[config.mk]
export PLATFORM = ihp-sg13g2
export DESIGN_NAME = uart_rx_fsm
export DESIGN_NICKNAME = d
export VERILOG_FILES = /design/src/rtl/uart_rx_pkg.sv /design/src/rtl/edge_bit_counter.sv /design/src/rtl/uart_rx_fsm.sv
export SDC_FILE = /design/constraint.sdc
export NUM_CORES = 1
export LEC_CHECK = 0
export CORE_ASPECT_RATIO = 0.9
export CORE_MARGIN = 24
export CORE_UTILIZATION = 30
export CTS_BUF_LIST = sg13g2_buf_4 sg13g2_buf_8
export CTS_CLUSTER_SIZE = 5
export DETAILED_ROUTE_END_ITERATION = 6
export DONT_BUFFER_PORTS = 1
export PLACE_DENSITY_LB_ADDON = 0.25
export SLEW_MARGIN = 20
export SYNTH_ARGS = -nofsm -noshare
export SYNTH_HDL_FRONTEND = slang
export SYNTH_SLANG_ARGS = --single-unit
[constraint.sdc]
create_clock -name clk -period 1.72 [get_ports clk]
set_clock_uncertainty 0.15 [all_clocks]
set_input_delay 0.086 -clock clk [delete_from_list [all_inputs] [get_ports clk]]
set_output_delay 0.086 -clock clk [all_outputs]
set_load 0.02 [all_outputs]
[src/rtl/uart_rx_pkg.sv]
// Shared definitions for the UART receive path.
// Holds the frame-sequencer state encoding, the legal oversampling ratios
// and helpers that derive the bit-index constants from the data width.
package uart_rx_pkg;

  typedef enum logic [2:0] {
    IDLE   = 3'd0,
    START  = 3'd1,
    DATA   = 3'd2,
    PARITY = 3'd3,
    STOP   = 3'd4,
    VALID  = 3'd5
  } rx_state_t;

  localparam int PRESCALE_8  = 8;
  localparam int PRESCALE_16 = 16;
  localparam int PRESCALE_32 = 32;

  localparam int BIT_CNT_W = 4;

  localparam logic [BIT_CNT_W-1:0] START_BIT = '0;

  // Index of the parity bit for a given data width.
  function automatic logic [BIT_CNT_W-1:0] par_bit(input int dw);
    return BIT_CNT_W'(dw + 1);
  endfunction

  // Index of the stop bit; it moves up by one when parity is present.
  function automatic logic [BIT_CNT_W-1:0] stp_bit(input int dw, input logic pe);
    return BIT_CNT_W'(dw + 1 + int'(pe));
  endfunction

endpackage

[src/rtl/edge_bit_counter.sv]
// Oversample-edge and bit-position counter for the UART frame sequencer.
// Ports:
//   clk, rst        : clock, asynchronous active-low reset
//   clr_i           : return both counters to 0 (frame end / abort)
//   load_i          : start of frame; the detect cycle was edge 0, so edge -> 1
//   en_i            : count edges (frame in progress)
//   prescale_i      : latched oversampling ratio
//   edge_cnt_o      : oversample index within the current bit
//   bit_cnt_o       : bit index within the frame
//   last_edge_o     : high on the final oversample edge of the current bit
module edge_bit_counter
  import uart_rx_pkg::*;
#(
  parameter int PRESCALE_W = 6
) (
  input  logic                  clk,
  input  logic                  rst,
  input  logic                  clr_i,
  input  logic                  load_i,
  input  logic                  en_i,
  input  logic [PRESCALE_W-1:0] prescale_i,
  output logic [PRESCALE_W-1:0] edge_cnt_o,
  output logic [BIT_CNT_W-1:0]  bit_cnt_o,
  output logic                  last_edge_o
);

  localparam logic [PRESCALE_W-1:0] EDGE_ONE = PRESCALE_W'(1);
  localparam logic [BIT_CNT_W-1:0]  BIT_ONE  = BIT_CNT_W'(1);

  logic [PRESCALE_W-1:0] edge_q;
  logic [BIT_CNT_W-1:0]  bit_q;

  assign last_edge_o = en_i && (edge_q == (prescale_i - EDGE_ONE));

  always_ff @(posedge clk or negedge rst) begin
    if (!rst) begin
      edge_q <= '0;
      bit_q  <= '0;
    end else if (clr_i) begin
      edge_q <= '0;
      bit_q  <= '0;
    end else if (load_i) begin
      edge_q <= EDGE_ONE;
      bit_q  <= START_BIT;
    end else if (en_i) begin
      if (last_edge_o) begin
        edge_q <= '0;
        bit_q  <= bit_q + BIT_ONE;
      end else begin
        edge_q <= edge_q + EDGE_ONE;
      end
    end
  end

  assign edge_cnt_o = edge_q;
  assign bit_cnt_o  = bit_q;

endmodule

[src/rtl/uart_rx_fsm.sv]
// UART receive frame sequencer.
// Tracks oversample edges and bit position, enables the sampler,
// deserializer and start/parity/stop checkers, and reports the frame
// outcome as a one-cycle data_valid or frame_drop pulse.
// Ports:
//   clk, rst              : receiver clock (prescale x baud), async active-low reset
//   rx_in                 : synchronized serial line, idles high
//   prescale, par_en      : oversampling ratio and parity enable, latched at frame start
//   smpl_ready            : sampler strobe (sequencing is purely edge-counted)
//   strt_glitch, par_err,
//   stp_err               : checker results, honoured on the last edge of their bit
//   edge_cnt, bit_cnt     : current oversample index and bit index
//   dat_samp_en, deser_en,
//   strt_chk_en, par_chk_en,
//   stp_chk_en            : datapath enables decoded from state
//   data_valid            : one-cycle good-frame pulse
//   frame_drop            : one-cycle aborted-frame pulse
module uart_rx_fsm
  import uart_rx_pkg::*;
#(
  parameter int DATA_WIDTH = 8,
  parameter int PRESCALE_W = 6
) (
  input  logic                  clk,
  input  logic                  rst,
  input  logic                  rx_in,
  input  logic [PRESCALE_W-1:0] prescale,
  input  logic                  par_en,
  input  logic                  smpl_ready,
  input  logic                  strt_glitch,
  input  logic                  par_err,
  input  logic                  stp_err,
  output logic [PRESCALE_W-1:0] edge_cnt,
  output logic [BIT_CNT_W-1:0]  bit_cnt,
  output logic                  dat_samp_en,
  output logic                  deser_en,
  output logic                  strt_chk_en,
  output logic                  par_chk_en,
  output logic                  stp_chk_en,
  output logic                  data_valid,
  output logic                  frame_drop
);

  localparam logic [BIT_CNT_W-1:0] LAST_DATA_BIT = BIT_CNT_W'(DATA_WIDTH);

  rx_state_t             state_q, state_d;
  logic [PRESCALE_W-1:0] prescale_q;
  logic                  par_en_q;
  logic                  frame_drop_q, frame_drop_d;

  logic cnt_clr, cnt_load, cnt_en, last_edge;

  // Bit timing is derived from edge counting alone; the sampler strobe
  // carries no information the sequencer needs.
  logic unused_smpl_ready;
  assign unused_smpl_ready = smpl_ready;

  edge_bit_counter #(
    .PRESCALE_W (PRESCALE_W)
  ) u_cnt (
    .clk         (clk),
    .rst         (rst),
    .clr_i       (cnt_clr),
    .load_i      (cnt_load),
    .en_i        (cnt_en),
    .prescale_i  (prescale_q),
    .edge_cnt_o  (edge_cnt),
    .bit_cnt_o   (bit_cnt),
    .last_edge_o (last_edge)
  );

  assign cnt_en = (state_q == START) || (state_q == DATA) ||
                  (state_q == PARITY) || (state_q == STOP);

  always_comb begin
    state_d      = state_q;
    frame_drop_d = 1'b0;
    cnt_clr      = 1'b0;
    cnt_load     = 1'b0;
    unique case (state_q)
      // VALID doubles as edge 0 of the next bit time, so a falling edge
      // seen there starts the next frame without losing a cycle.
      IDLE, VALID: begin
        if (!rx_in) begin
          state_d  = START;
          cnt_load = 1'b1;
        end else begin
          state_d = IDLE;
        end
      end
      START: begin
        if (last_edge) begin
          if (strt_glitch) begin
            state_d      = IDLE;
            frame_drop_d = 1'b1;
            cnt_clr      = 1'b1;
          end else begin
            state_d = DATA;
          end
        end
      end
      DATA: begin
        if (last_edge && (bit_cnt == LAST_DATA_BIT)) begin
          state_d = par_en_q ? PARITY : STOP;
        end
      end
      PARITY: begin
        if (last_edge) begin
          if (par_err) begin
            state_d      = IDLE;
            frame_drop_d = 1'b1;
            cnt_clr      = 1'b1;
          end else begin
            state_d = STOP;
          end
        end
      end
      STOP: begin
        if (last_edge) begin
          cnt_clr = 1'b1;
          if (stp_err) begin
            state_d      = IDLE;
            frame_drop_d = 1'b1;
          end else begin
            state_d = VALID;
          end
        end
      end
      default: begin
        state_d = IDLE;
        cnt_clr = 1'b1;
      end
    endcase
  end

  always_ff @(posedge clk or negedge rst) begin
    if (!rst) begin
      state_q      <= IDLE;
      prescale_q   <= '0;
      par_en_q     <= 1'b0;
      frame_drop_q <= 1'b0;
    end else begin
      state_q      <= state_d;
      frame_drop_q <= frame_drop_d;
      // Frame configuration is frozen for the whole frame.
      if (cnt_load) begin
        prescale_q <= prescale;
        par_en_q   <= par_en;
      end
    end
  end

  assign dat_samp_en = cnt_en;
  assign deser_en    = (state_q == DATA);
  assign strt_chk_en = (state_q == START);
  assign par_chk_en  = (state_q == PARITY);
  assign stp_chk_en  = (state_q == STOP);
  assign data_valid  = (state_q == VALID);
  assign frame_drop  = frame_drop_q;

endmodule

## After elaboration in Yosys (flattened, before gate mapping)

Index checks and enable logic that the tools add are counted.

- Add/subtract/negate cells: 3
- Equal/unequal tests: 11
- Multiplexer cells: 29
- Reduce and logical (&&, ||, !) cells: 12

Operator list:

| operator | number |
|---|---|
| 6-bit two-way mux | 4 |
| 3-bit two-way mux | 7 |
| 4-bit two-way mux | 4 |
| 3-bit case mux with 5 select lines | 1 |
| 1-bit two-way mux | 10 |
| 2-bit by 1-bit != test with 1-bit output, second input constant | 4 |
| 6-bit by 1-bit adder with 6-bit output, second input constant | 1 |
| 3-bit by 2-bit equality test with 1-bit output, second input constant | 2 |
| 3-bit equality test, second input constant | 2 |
| 6-bit equality test | 1 |
| 3-bit nonzero test | 2 |
| 6-bit by 1-bit subtractor with 6-bit output, second input constant | 1 |
| 4-bit by 1-bit adder with 4-bit output, second input constant | 1 |
| 4-bit equality test, second input constant | 1 |
| 1-bit case mux with 4 select lines | 1 |
| 4-bit AND reduction | 1 |
| 3-bit by 1-bit equality test with 1-bit output, second input constant | 1 |
| 3-bit logical NOT | 1 |
| 1-bit logical OR | 3 |
| 1-bit case mux with 3 select lines | 1 |
| 3-bit OR reduction | 1 |
| 1-bit logical AND | 2 |
| 2-bit two-way mux | 1 |
| 2-bit AND reduction | 1 |
| 2-bit OR reduction | 1 |

- Register bits after elaboration: 21
- Input port bits: 14
- Output and inout port bits: 17
- Word-level logic and storage cells: 61

## Longest topological paths before layout

Gate-level depths: netlist (run 1).

- Depth after elaboration: 9
- Depth in mapped cells: 8
- Mapped depth without buffers: 6

## By module

Synthesis (run 1) repeated with hierarchy kept, for this count alone.

- Cell total of the unflattened synthesis: 151
- Area, all modules: 2,453.0 µm²

By module, submodules not included:

| module | instances | cells each | area each (µm²) | sequential area each (µm²) |
|---|---|---|---|---|
| uart_rx_fsm | 1 | 76 | 1,239.2 | 538.9 |
| edge_bit_counter | 1 | 75 | 1,213.8 | 489.9 |

## Worst setup path before layout (run 1)

Ideal clock, no wire load.

- Path type: register -> register
- Start point: register u_cnt.edge_q[2] (netlist: u_cnt.edge_cnt_o[2])
- End point: register u_cnt.bit_q[3] (netlist: u_cnt.bit_cnt_o[3])
- Setup time: 125 ps
- Data arrival time: 1,069 ps
- Required time: 1,445 ps
- Path slack: 377 ps
- Cell stages (with the launch flop): 8
- Path buffers: 1
- Period minus slack after synthesis: 1,343 ps
- Path through: dfrbpq_1 > xor2_1 > mux2_1 > a22oi_1 > or3_2 > buf_8 > o21ai_1 > a21oi_1

- Longest elaborated chain between the ends: 6
- Elaborated cells on any way between the ends: 10
- Classes of those cells: eq/ne (1); mux (5); reduce/logical (4)

RTL lines:

| element | line | RTL |
|---|---|---|
| from (decl) | edge_bit_counter.sv:30 | `logic [PRESCALE_W-1:0] edge_q;` |
| from (signal assigned) | edge_bit_counter.sv:50 | `edge_q <= edge_q + EDGE_ONE;` |
| 6-bit equality test (*) | edge_bit_counter.sv:33 | `assign last_edge_o = en_i && (edge_q == (prescale_i - EDGE_ONE));` |
| 1-bit logical AND (*) | edge_bit_counter.sv:33 |  |
| 1-bit two-way mux, on equally long branches | uart_rx_fsm.sv:92, uart_rx_fsm.sv:108, uart_rx_fsm.sv:119 |  |
| 1-bit case mux with 4 select lines | uart_rx_fsm.sv:80 | `unique case (state_q)` |
| 3-bit nonzero test (no line) | -- |  |
| 2-bit AND reduction (no line) | -- |  |
| to (signal assigned) | edge_bit_counter.sv:48 | `bit_q <= bit_q + BIT_ONE;` |
| to (decl) | edge_bit_counter.sv:31 | `logic [BIT_CNT_W-1:0] bit_q;` |

Every way passes the cells marked *; elsewhere a longest branch is shown, timed or not.
A chain may end at the register's enable or synchronous reset.

## Final worst setup path (run 1)

- Start point: register state_q[0]
- End point: register frame_drop_q (netlist: frame_drop)

- Longest elaborated chain between the ends: 7
- Elaborated cells on any way between the ends: 12
- Classes of those cells: eq/ne (4); mux (4); reduce/logical (4)

RTL lines:

| element | line | RTL |
|---|---|---|
| from (decl) | uart_rx_fsm.sv:46 | `rx_state_t state_q, state_d;` |
| from (signal assigned) | uart_rx_fsm.sv:143 | `state_q <= state_d;` |
| 3-bit by 1-bit equality test with 1-bit output / 3-bit by 2-bit equality test with 1-bit output (equally long branches) | uart_rx_fsm.sv:72, uart_rx_fsm.sv:80 |  |
| 1-bit logical OR (2 in a row) | uart_rx_fsm.sv:72 | `assign cnt_en = (state_q == START) \|\| (state_q == DATA) \|\|` |
| 1-bit logical OR | uart_rx_fsm.sv:73 | `(state_q == PARITY) \|\| (state_q == STOP);` |
| 1-bit logical AND | edge_bit_counter.sv:33 |  |
| 1-bit two-way mux, on equally long branches | uart_rx_fsm.sv:119, uart_rx_fsm.sv:92, uart_rx_fsm.sv:108 |  |
| 1-bit case mux with 3 select lines (*) | uart_rx_fsm.sv:80 |  |
| named net frame_drop_d | uart_rx_fsm.sv:49 | `logic frame_drop_q, frame_drop_d;` |
| to (signal assigned) | uart_rx_fsm.sv:144 | `frame_drop_q <= frame_drop_d;` |
| to (decl) | uart_rx_fsm.sv:49 |  |

The timed path passes the listed nets; every way through them passes the cells marked *.

==> qor.csv, run 1 <==
metric,value,unit
status,finished clean,
finalMaxSlewViolations,0,
wl_metal4,56,um
leakagePower,304,nW
ctsHoldBuffers,12,
cts.sinks,21,
cts_setup_buffers,0,
path_max_fanout,8,
io_buffers,0,
placed_cell_area,2380,um^2
cp_common_cell,nor2b_1,
die_w,141,um
io_pins,31,
syn_nets,161,
ys_seq_area_frac,0.439,
rows,21,
hp-class,in2reg,
netlist_area,2350,um^2
max_freq,665,MHz
dpl.cell_count,155,
r2r_setup_slack,0.22,ns
multi_input_area,1220,um^2
critPathSlowestCell,dlygate4sd3_1,
overflow,0,
drive_above_1_share,0.0618,
die_area,18600,um^2
cp_slowest_stage_delay,0.38,ns
grt_max_degree,22,
die_h,132,um
path_buf_inv,1,
stdcell_area,2680,um^2
seq_area,1030,um^2
min_path_cells,4,
fin_tns_setup,0,ns
cts.reportedPaths.clkPinSlew,0.04,ns
period_needed,1.50,ns
postRouteWirelength,4.67,mm
syn2layout_area_growth,14.4,%
fin_util,0.363,
end_kind,flip-flop,
arrival,1.42,ns
post-place-ws,0.203,ns
r2r-end,frame_drop,
avgSynthCellArea,16.0,um^2
cts_tree,built,
ys_ff_latch,21,
core-area,7390,um^2
yosysWarnings,1,
path_cells,nor2b_1 -> a22oi_1 -> o21ai_1 -> dlygate4sd3_1 -> nor2b_1,
power_density,337,nW/um^2
drv_fanout,0,
initial_core_util,0.317,
crit_required,1.63,ns
wl_metal2,2.40,mm
fillers,486,
r2r_start,state_q[0],
finalCritPeriodShare,0.874,
nWellTaps,0,
syn_inst,147,
first_global_vias,1115,
post_drt_wl_per_cell,26.2,um
via_per_inst,6.06,
grt_pass1_wl,7.48,mm
mostFrequentLayoutCell,dfrbpq_1,
wl_metal3,2.21,mm
final_cells,178,
drt_first_iter_violations,49,
critPathKind,reg2reg,
grt_use_total,0.0362,
ctsLongestPathBuffers,2,
root_buffer,buf_4,
numCtsBuffers,5,
min_to,state_q[2],
drtAntennaViolNets,0,
fin_nets,191,
synth_cell_type_count,30,
place_congestion,0.499,
rsz0062_at_grt,false,
max_cap_violations,0,
ir_drop,0.00207,V
finalHoldViolCount,0,
slew_headroom,0.868,
antenna_found_initial,0,
diodes,0,
cts_resized,0,
num_vias,1079,
dp_hpwl,3.68,mm
hold_start,par_err,
finalSetupViolations,0,
worst_pin_slew,0.330,ns
worst_slack,0.217,ns
cts_max_level,2,
rr_worst_depth,5,
most-common-layout-cells,"dfrbpq_1 (21), buf_1 (17), o21ai_1 (15)",
first_pass_iters,4,
drc_errors,0,
clk_latency,0.19,ns
path_delay_family,buffers and inverters,
critPathLaunchType,flip-flop,
## registers in the layout, summed over array words and instances (netlist names)
register          flops
prescale_q            6
u_cnt.edge_cnt_o      6
u_cnt.bit_cnt_o       4
state_q               3
frame_drop            1
par_en_q              1
## worst register-to-register path: stages, from the launching register on
cell	delay, ns
dfrbpq_1	0.28
nor2b_1	0.25
a22oi_1	0.13
o21ai_1	0.09
dlygate4sd3_1	0.38
nor2b_1	0.10
## through the flow
stage          hold slack [ns]  power (mW)
3_3_place_gp            0.0483       0.663
4_1_cts                0.00445       0.911
6_report                0.0170       0.903
3_5_place_dp            0.0495       0.663
5_1_grt                 0.0452       0.934
2_1_floorplan           0.0330       0.661
## how the worst max path moves through the flow
stage / from / end / slack, ns / cells past startpoint
2_1_floorplan: u_cnt.edge_cnt_o[2] / u_cnt.bit_cnt_o[3] / 0.38 / 7
3_3_place_gp: u_cnt.edge_cnt_o[5] / u_cnt.bit_cnt_o[1] / 0.23 / 7
3_5_place_dp: u_cnt.edge_cnt_o[5] / u_cnt.bit_cnt_o[3] / 0.20 / 7
4_1_cts: u_cnt.edge_cnt_o[5] / u_cnt.bit_cnt_o[3] / 0.19 / 7
5_1_grt: u_cnt.edge_cnt_o[5] / u_cnt.bit_cnt_o[3] / 0.09 / 7
6_report: state_q[0] / frame_drop / 0.22 / 5
## cells by family after synthesis
group                     Yosys count  share of synthesized area
AOI/OAI and AO/OA                  30                      0.121
xor gates and xnor gates           11                     0.0681
buffers and inverters              11                     0.0418
DFF                                21                      0.439
muxes                              10                     0.0781
and+or+nand+nor                    64                      0.253
## cells in the mapped netlist, drive strengths merged
cell	instances	area, um^2
nand2b	4	36.3
nor4	4	54.4
and3	2	25.4
or3	1	14.5
a21oi	10	90.7
nor2	15	112
nor3	2	18.1
dfrbpq	21	1030
xnor2	5	72.6
inv	5	27.2
nand3b	3	38.1
xor2	6	87.1
nand2	9	65.3
nand4	1	10.9
mux2	10	183
a22oi	4	43.4
o21ai	15	136
and2	4	36.3
a21o	1	12.7
nor2b	14	127
nand3	3	27.2
buf	6	70.8
or2	1	10.9
or4	1	16.3
## power by group
group / total, mW / internal, mW / switching, mW
combinational: 0.0338 / 0.0210 / 0.0127
clock: 0.224 / 0.112 / 0.112
sequential: 0.645 / 0.643 / 0.00211
total: 0.903 / 0.776 / 0.127
## routing by layer
metal   vias to the layer above  track usage  part of all wire
Metal1                      581            -                 -
Metal2                      478       0.0880              0.51
Metal3                       20       0.0598              0.47
Metal4                        0            0             0.012
Metal5                        -            0                 0
## cell type report
cell class / count / area share
Timing Repair Buffer: 29 / 0.119
Inverter: 5 / 0.0101
Multi-Input combinational cell: 115 / 0.454
Clock buffer: 5 / 0.0270
Clock inverter: 3 / 0.00609
Sequential cell: 21 / 0.383
Power figures use the tool's default switching activity.
==> inputs of run 2 (changes only) <==
==> constraint.sdc (replaced) <==
create_clock -name clk -period 1.75 [get_ports clk]
set_clock_uncertainty 0.15 [all_clocks]
set_input_delay 0.0875 -clock clk [delete_from_list [all_inputs] [get_ports clk]]
set_output_delay 0.0875 -clock clk [all_outputs]
set_load 0.02 [all_outputs]
==> run 2 against run 1 <==
Compared with the run above:
- maximum frequency is 1.3% lower
- cell area stayed put
- worst setup slack better by 0.010 ns
- highest routed layer unchanged
- hold slack better by 0.010 ns
- critical endpoint unchanged
- flip-flop and latch count stayed put
- total power is 1.2% lower
- sequential power is 2% lower
- global-route usage is 0.054 points higher
==> qor.csv, run 2 (same netlist as run 1, synthesis figures left out) <==
metric,value,unit,change
status,finished clean,,unchanged
cts_tree,built,,unchanged
die_h,132,um,unchanged
clk_latency,0.19,ns,about the same
io_buffers,0,,unchanged
most-common-layout-cells,"dfrbpq_1 (21), buf_1 (17), o21ai_1 (15)",,unchanged
post_drt_wl_per_cell,26.9,um,was 26.2 um
end_kind,flip-flop,,unchanged
placed_cell_area,2370,um^2,was 2380 um^2
rr_worst_depth,6,,was 5
drv_fanout,0,,unchanged
maxUsedRoutingLayer,Metal4,,unchanged
io_pins,31,,unchanged
cts.reportedPaths.clkPinSlew,0.04,ns,about the same
overflow,0,,unchanged
place_congestion,0.501,,was 0.499
dp_hpwl,3.73,mm,was 3.68 mm
critPathLaunchType,flip-flop,,unchanged
multi_input_area,1220,um^2,unchanged
die_area,18600,um^2,unchanged
die_w,141,um,unchanged
worst_pin_slew,0.330,ns,about the same
core-area,7390,um^2,unchanged
slew_headroom,0.869,,was 0.868
fillers,494,,was 486
via_per_inst,6.23,,was 6.06
drt_first_iter_violations,67,,was 49
cp_slowest_stage_delay,0.38,ns,about the same
max_freq,657,MHz,was 665 MHz
drtAntennaViolNets,0,,unchanged
r2r_start,state_q[2],,was state_q[0]
power_density,333,nW/um^2,was 337 nW/um^2
cts.sinks,21,,unchanged
rows,21,,unchanged
drive_above_1_share,0.0618,,unchanged
period_needed,1.52,ns,was 1.50 ns
seq_area,1030,um^2,unchanged
postRouteWirelength,4.80,mm,was 4.67 mm
arrival,1.44,ns,was 1.42 ns
root_buffer,buf_4,,unchanged
initial_core_util,0.317,,unchanged
antenna_found_initial,0,,unchanged
path_max_fanout,5,,was 8
first_pass_iters,4,,unchanged
path_delay_family,buffers and inverters,,unchanged
stdcell_area,2680,um^2,unchanged
critPathKind,reg2reg,,unchanged
wl_metal2,2.43,mm,was 2.40 mm
ctsLongestPathBuffers,2,,unchanged
r2r-end,frame_drop,,unchanged
critPathSlowestCell,dlygate4sd3_1,,unchanged
fin_nets,191,,unchanged
fin_tns_setup,0,ns,unchanged
leakagePower,304,nW,about the same
diodes,0,,unchanged
cts_max_level,2,,unchanged
min_to,state_q[2],,unchanged
finalHoldViolCount,0,,unchanged
grt_use_total,0.0368,,was 0.0362
drc_errors,0,,unchanged
path_buf_inv,2,,was 1
wl_metal3,2.33,mm,was 2.21 mm
path_cells,buf_1 -> nor2b_1 -> nand3_1 -> o21ai_1 -> dlygate4sd3_1 -> nor2b_1,,was nor2b_1 -> a22oi_1 -> o21ai_1 -> dlygate4sd3_1 -> nor2b_1
r2r_setup_slack,0.23,ns,was 0.22 ns
syn2layout_area_growth,14.4,%,unchanged
grt_pass1_wl,7.49,mm,was 7.48 mm
finalMaxSlewViolations,0,,unchanged
numCtsBuffers,5,,unchanged
hold_start,par_err,,unchanged
nWellTaps,0,,unchanged
cp_common_cell,nor2b_1,,unchanged
grt_max_degree,22,,unchanged
rsz0062_at_grt,false,,unchanged
ir_drop,0.00192,V,was 0.00207 V
crit_required,1.67,ns,was 1.63 ns
min_path_cells,4,,unchanged
finalSetupViolations,0,,unchanged
finalCritPeriodShare,0.870,,was 0.874
num_vias,1109,,"was 1,079"
max_cap_violations,0,,unchanged
mostFrequentLayoutCell,dfrbpq_1,,unchanged
hp-class,in2reg,,unchanged
first_global_vias,1128,,"was 1,115"
wl_metal4,35,um,was 56 um
-- run 2: worst max path at each step --
stage	startpoint	end	slack [ns]	depth (start not counted)
3_3_place_gp	u_cnt.edge_cnt_o[5]	u_cnt.bit_cnt_o[1]	0.26	7
6_report	state_q[2]	frame_drop	0.23	6
3_5_place_dp	u_cnt.edge_cnt_o[5]	u_cnt.bit_cnt_o[2]	0.24	7
4_1_cts	u_cnt.edge_cnt_o[5]	u_cnt.bit_cnt_o[2]	0.22	7
5_1_grt	state_q[2]	frame_drop	0.11	6
2_1_floorplan	u_cnt.edge_cnt_o[2]	u_cnt.bit_cnt_o[3]	0.41	7
-- run 2: tightest hold or removal path: cells and delay by family --
| family | cells | cell delay (ns) |
|---|---|---|
| AND/OR/NAND/NOR | 1 | 0.06 |
| AO/OA/AOI/OAI | 3 | 0.19 |
-- run 2: per-layer routing --
layer   GRT usage  vias to the layer above
Metal2     0.0858                      510
Metal1          -                      583
Metal3     0.0635                       16
Metal4          0                        0
Metal5          0                        -
-- run 2: layout make-up --
| type | count | share of cell area |
|---|---|---|
| multi-input cells | 115 | 0.454 |
| flip-flops and latches | 21 | 0.383 |
| repair buffers | 29 | 0.119 |
| clock buffers | 5 | 0.0270 |
| inverters | 5 | 0.0101 |
| clock inverters | 3 | 0.00609 |
-- run 2: metrics by stage --
step / utilization / std cells / worst slack (ns) / total power, mW / hold WS, ns
floorplan: - / 147 / 0.407 / 0.650 / 0.0345
global placement: 0.321 / 154 / 0.263 / 0.651 / 0.0499
detailed placement: 0.321 / 154 / 0.238 / 0.652 / 0.0503
CTS: 0.359 / 174 / 0.222 / 0.896 / 0.0290
global route: 0.363 / 178 / 0.111 / 0.923 / 0.0537
finish: 0.363 / 178 / 0.227 / 0.892 / 0.0272
-- run 2: timing repair --
| action | 4_1_cts | 5_1_grt |
|---|---|---|
| gates resized for setup | 0 | 0 |
| hold buffers | 12 | 0 |
| hold endpoints to repair | 31 | 0 |
| endpoints found under the setup margin | 0 | 0 |
| setup buffers | 0 | 0 |
-- run 2: report_power, final --
part | total [mW] | switching (mW) | internal, mW
Sequential | 0.634 | 0.00202 | 0.632
Combinational | 0.0341 | 0.0131 | 0.0210
Clock | 0.224 | 0.114 | 0.110
==> inputs of run 3 (changes only) <==
--- a/config.mk
+++ b/config.mk
@@ -5,6 +5,7 @@
 export SDC_FILE = /design/constraint.sdc
 export NUM_CORES = 1
 export LEC_CHECK = 0
+export ABC_CLOCK_PERIOD_IN_PS = 1750
 export CORE_ASPECT_RATIO = 0.9
 export CORE_MARGIN = 24
 export CORE_UTILIZATION = 30
==> constraint.sdc (replaced) <==
create_clock -name clk -period 1.75 [get_ports clk]
set_clock_uncertainty 0.15 [all_clocks]
set_input_delay 0.0875 -clock clk [delete_from_list [all_inputs] [get_ports clk]]
set_output_delay 0.0875 -clock clk [all_outputs]
set_load 0.05 [all_outputs]
==> run 3 against run 2 <==
Compared with the run above:
- worst setup slack improved by 0.035 ns
- sequential power about the same
- clock-buffer cell count unchanged
- die area unchanged
- maximum frequency increased by 2.4%
- routed wire length decreased by 5.3%
- critical path depth increased by 1
- core utilization increased by 0.39 points
- non-clock buffer count increased by 4
- total power decreased by 0.74%
- first-iteration DRC count decreased by 30%
- critical endpoint is now state_q[2]
- largest cell class unchanged
- largest power group unchanged
- highest routed layer unchanged
==> qor.csv, run 3 (same netlist as run 1, synthesis figures left out) <==
metric,value,unit,change
status,finished clean,,unchanged
cts.reportedPaths.clkPinSlew,0.04,ns,about the same
via_per_inst,5.93,,was 6.23
root_buffer,buf_4,,unchanged
numCtsBuffers,5,,unchanged
finalHoldViolCount,0,,unchanged
slew_headroom,0.825,,was 0.869
die_area,18600,um^2,unchanged
place_congestion,0.502,,was 0.501
hold_slack,0.0319,ns,was 0.0272 ns
diodes,0,,unchanged
first_global_vias,1120,,"was 1,128"
die_w,141,um,unchanged
cp_slowest_stage_delay,0.24,ns,was 0.38 ns
syn2layout_area_growth,15.6,%,was 14.4%
rows,21,,unchanged
cts_tree,built,,unchanged
die_h,132,um,unchanged
first_pass_iters,4,,unchanged
grt_max_degree,22,,unchanged
cts_setup_buffers,0,,unchanged
period_needed,1.49,ns,was 1.52 ns
drc_errors,0,,unchanged
fin_util,0.367,,was 0.363
clk_latency,0.19,ns,about the same
crit_required,1.65,ns,was 1.67 ns
power_density,327,nW/um^2,was 333 nW/um^2
io_buffers,0,,unchanged
worst_pin_slew,0.438,ns,was 0.330 ns
nWellTaps,0,,unchanged
leakagePower,304,nW,about the same
path_max_fanout,6,,was 5
num_vias,1080,,"was 1,109"
rsz0062_at_grt,false,,unchanged
r2r_setup_slack,0.26,ns,was 0.23 ns
wl_metal2,2.33,mm,was 2.43 mm
critPathLaunchType,flip-flop,,unchanged
fin_tns_setup,0,ns,unchanged
finalMaxSlewViolations,0,,unchanged
io_pins,31,,unchanged
grt_use_total,0.0351,,was 0.0368
cts.sinks,21,,unchanged
end_kind,flip-flop,,unchanged
arrival,1.39,ns,was 1.44 ns
drv_fanout,0,,unchanged
finalCritPeriodShare,0.850,,was 0.870
ctsLongestPathBuffers,2,,unchanged
cts_max_level,2,,unchanged
wl_metal4,43,um,was 35 um
grt_pass1_wl,7.29,mm,was 7.49 mm
drtAntennaViolNets,0,,unchanged
critPathSlowestCell,dfrbpq_1,,was dlygate4sd3_1
drive_above_1_share,0.0604,,was 0.0618
critPathKind,reg2reg,,unchanged
stdcell_area,2710,um^2,was 2680 um^2
total_power,886,uW,was 892 uW
postRouteWirelength,4.54,mm,was 4.80 mm
max_cap_violations,0,,unchanged
cts_resized,0,,unchanged
wl_metal3,2.17,mm,was 2.33 mm
most-common-layout-cells,"buf_1 (21), dfrbpq_1 (21), o21ai_1 (15)",,"was dfrbpq_1 (21), buf_1 (17), o21ai_1 (15)"
initial_core_util,0.317,,unchanged
drt_first_iter_violations,47,,was 67
post_drt_wl_per_cell,25.0,um,was 26.9 um
placed_cell_area,2410,um^2,was 2370 um^2
max_freq,672,MHz,was 657 MHz
path_cells,nor2b_1 -> mux2_1 -> a22oi_1 -> or3_2 -> buf_1 -> or2_2 -> o21ai_1,,was buf_1 -> nor2b_1 -> nand3_1 -> o21ai_1 -> dlygate4sd3_1 -> nor2b_1
core-area,7390,um^2,unchanged
overflow,0,,unchanged
dp_hpwl,3.69,mm,was 3.73 mm
ir_drop,0.00212,V,was 0.00192 V
hp-class,in2reg,,unchanged
fin_nets,195,,was 191
antenna_found_initial,0,,unchanged
finalSetupViolations,0,,unchanged
[run 3: path summary, 6_finish.rpt]
kind / from / endpoint / cells after the start
worst max-delay path: u_cnt.edge_cnt_o[1] / state_q[2] / 7
worst min-delay path: par_err / state_q[2] / 4
worst max register to register: u_cnt.edge_cnt_o[1] / state_q[2] / 7
worst min register to register: prescale_q[5] / prescale_q[5] / 1
max in group asynchronous: rst / u_cnt.edge_cnt_o[1] / 3
min in group asynchronous: rst / u_cnt.edge_cnt_o[3] / 2
[run 3: what timing repair did]
item,4_1_cts,5_1_grt
hold endpoints to repair,31,0
hold buffers,12,0
endpoints found under the setup margin,0,0
[run 3: final cells by class]
type,count,area (um^2)
Sequential cell,21,1030
Timing Repair Buffer,33,348
Fill cell,482,4680
Inverter,5,27.2
Multi-Input combinational cell,115,1220
Clock buffer,5,72.6
Clock inverter,3,16.3
[run 3: layer usage]
metal   GRT usage  part of all wire  vias to the layer above
Metal1          -                 -                      591
Metal5          0                 0                        -
Metal4          0            0.0095                        0
Metal3     0.0614              0.48                       17
Metal2     0.0811              0.51                      472
[run 3: critical path: cells and delay by family, from the launching register on]
| family | cells | cell delay [ns] |
|---|---|---|
| simple gates | 3 | 0.54 |
| buf+inv | 1 | 0.12 |
| flops | 1 | 0.24 |
| mux | 1 | 0.12 |
| compound gates | 2 | 0.19 |
[run 3: through the flow]
stage / setup slack, ns / cells
finish: 0.262 / 182
global route: 0.150 / 182
CTS: 0.259 / 179
detailed placement: 0.273 / 159
global placement: 0.301 / 159
floorplan: 0.205 / 147
[run 3: where the power goes]
group / internal [mW] / switching (mW)
clock network: 0.110 / 0.107
logic: 0.0207 / 0.0123
registers: 0.632 / 0.00332
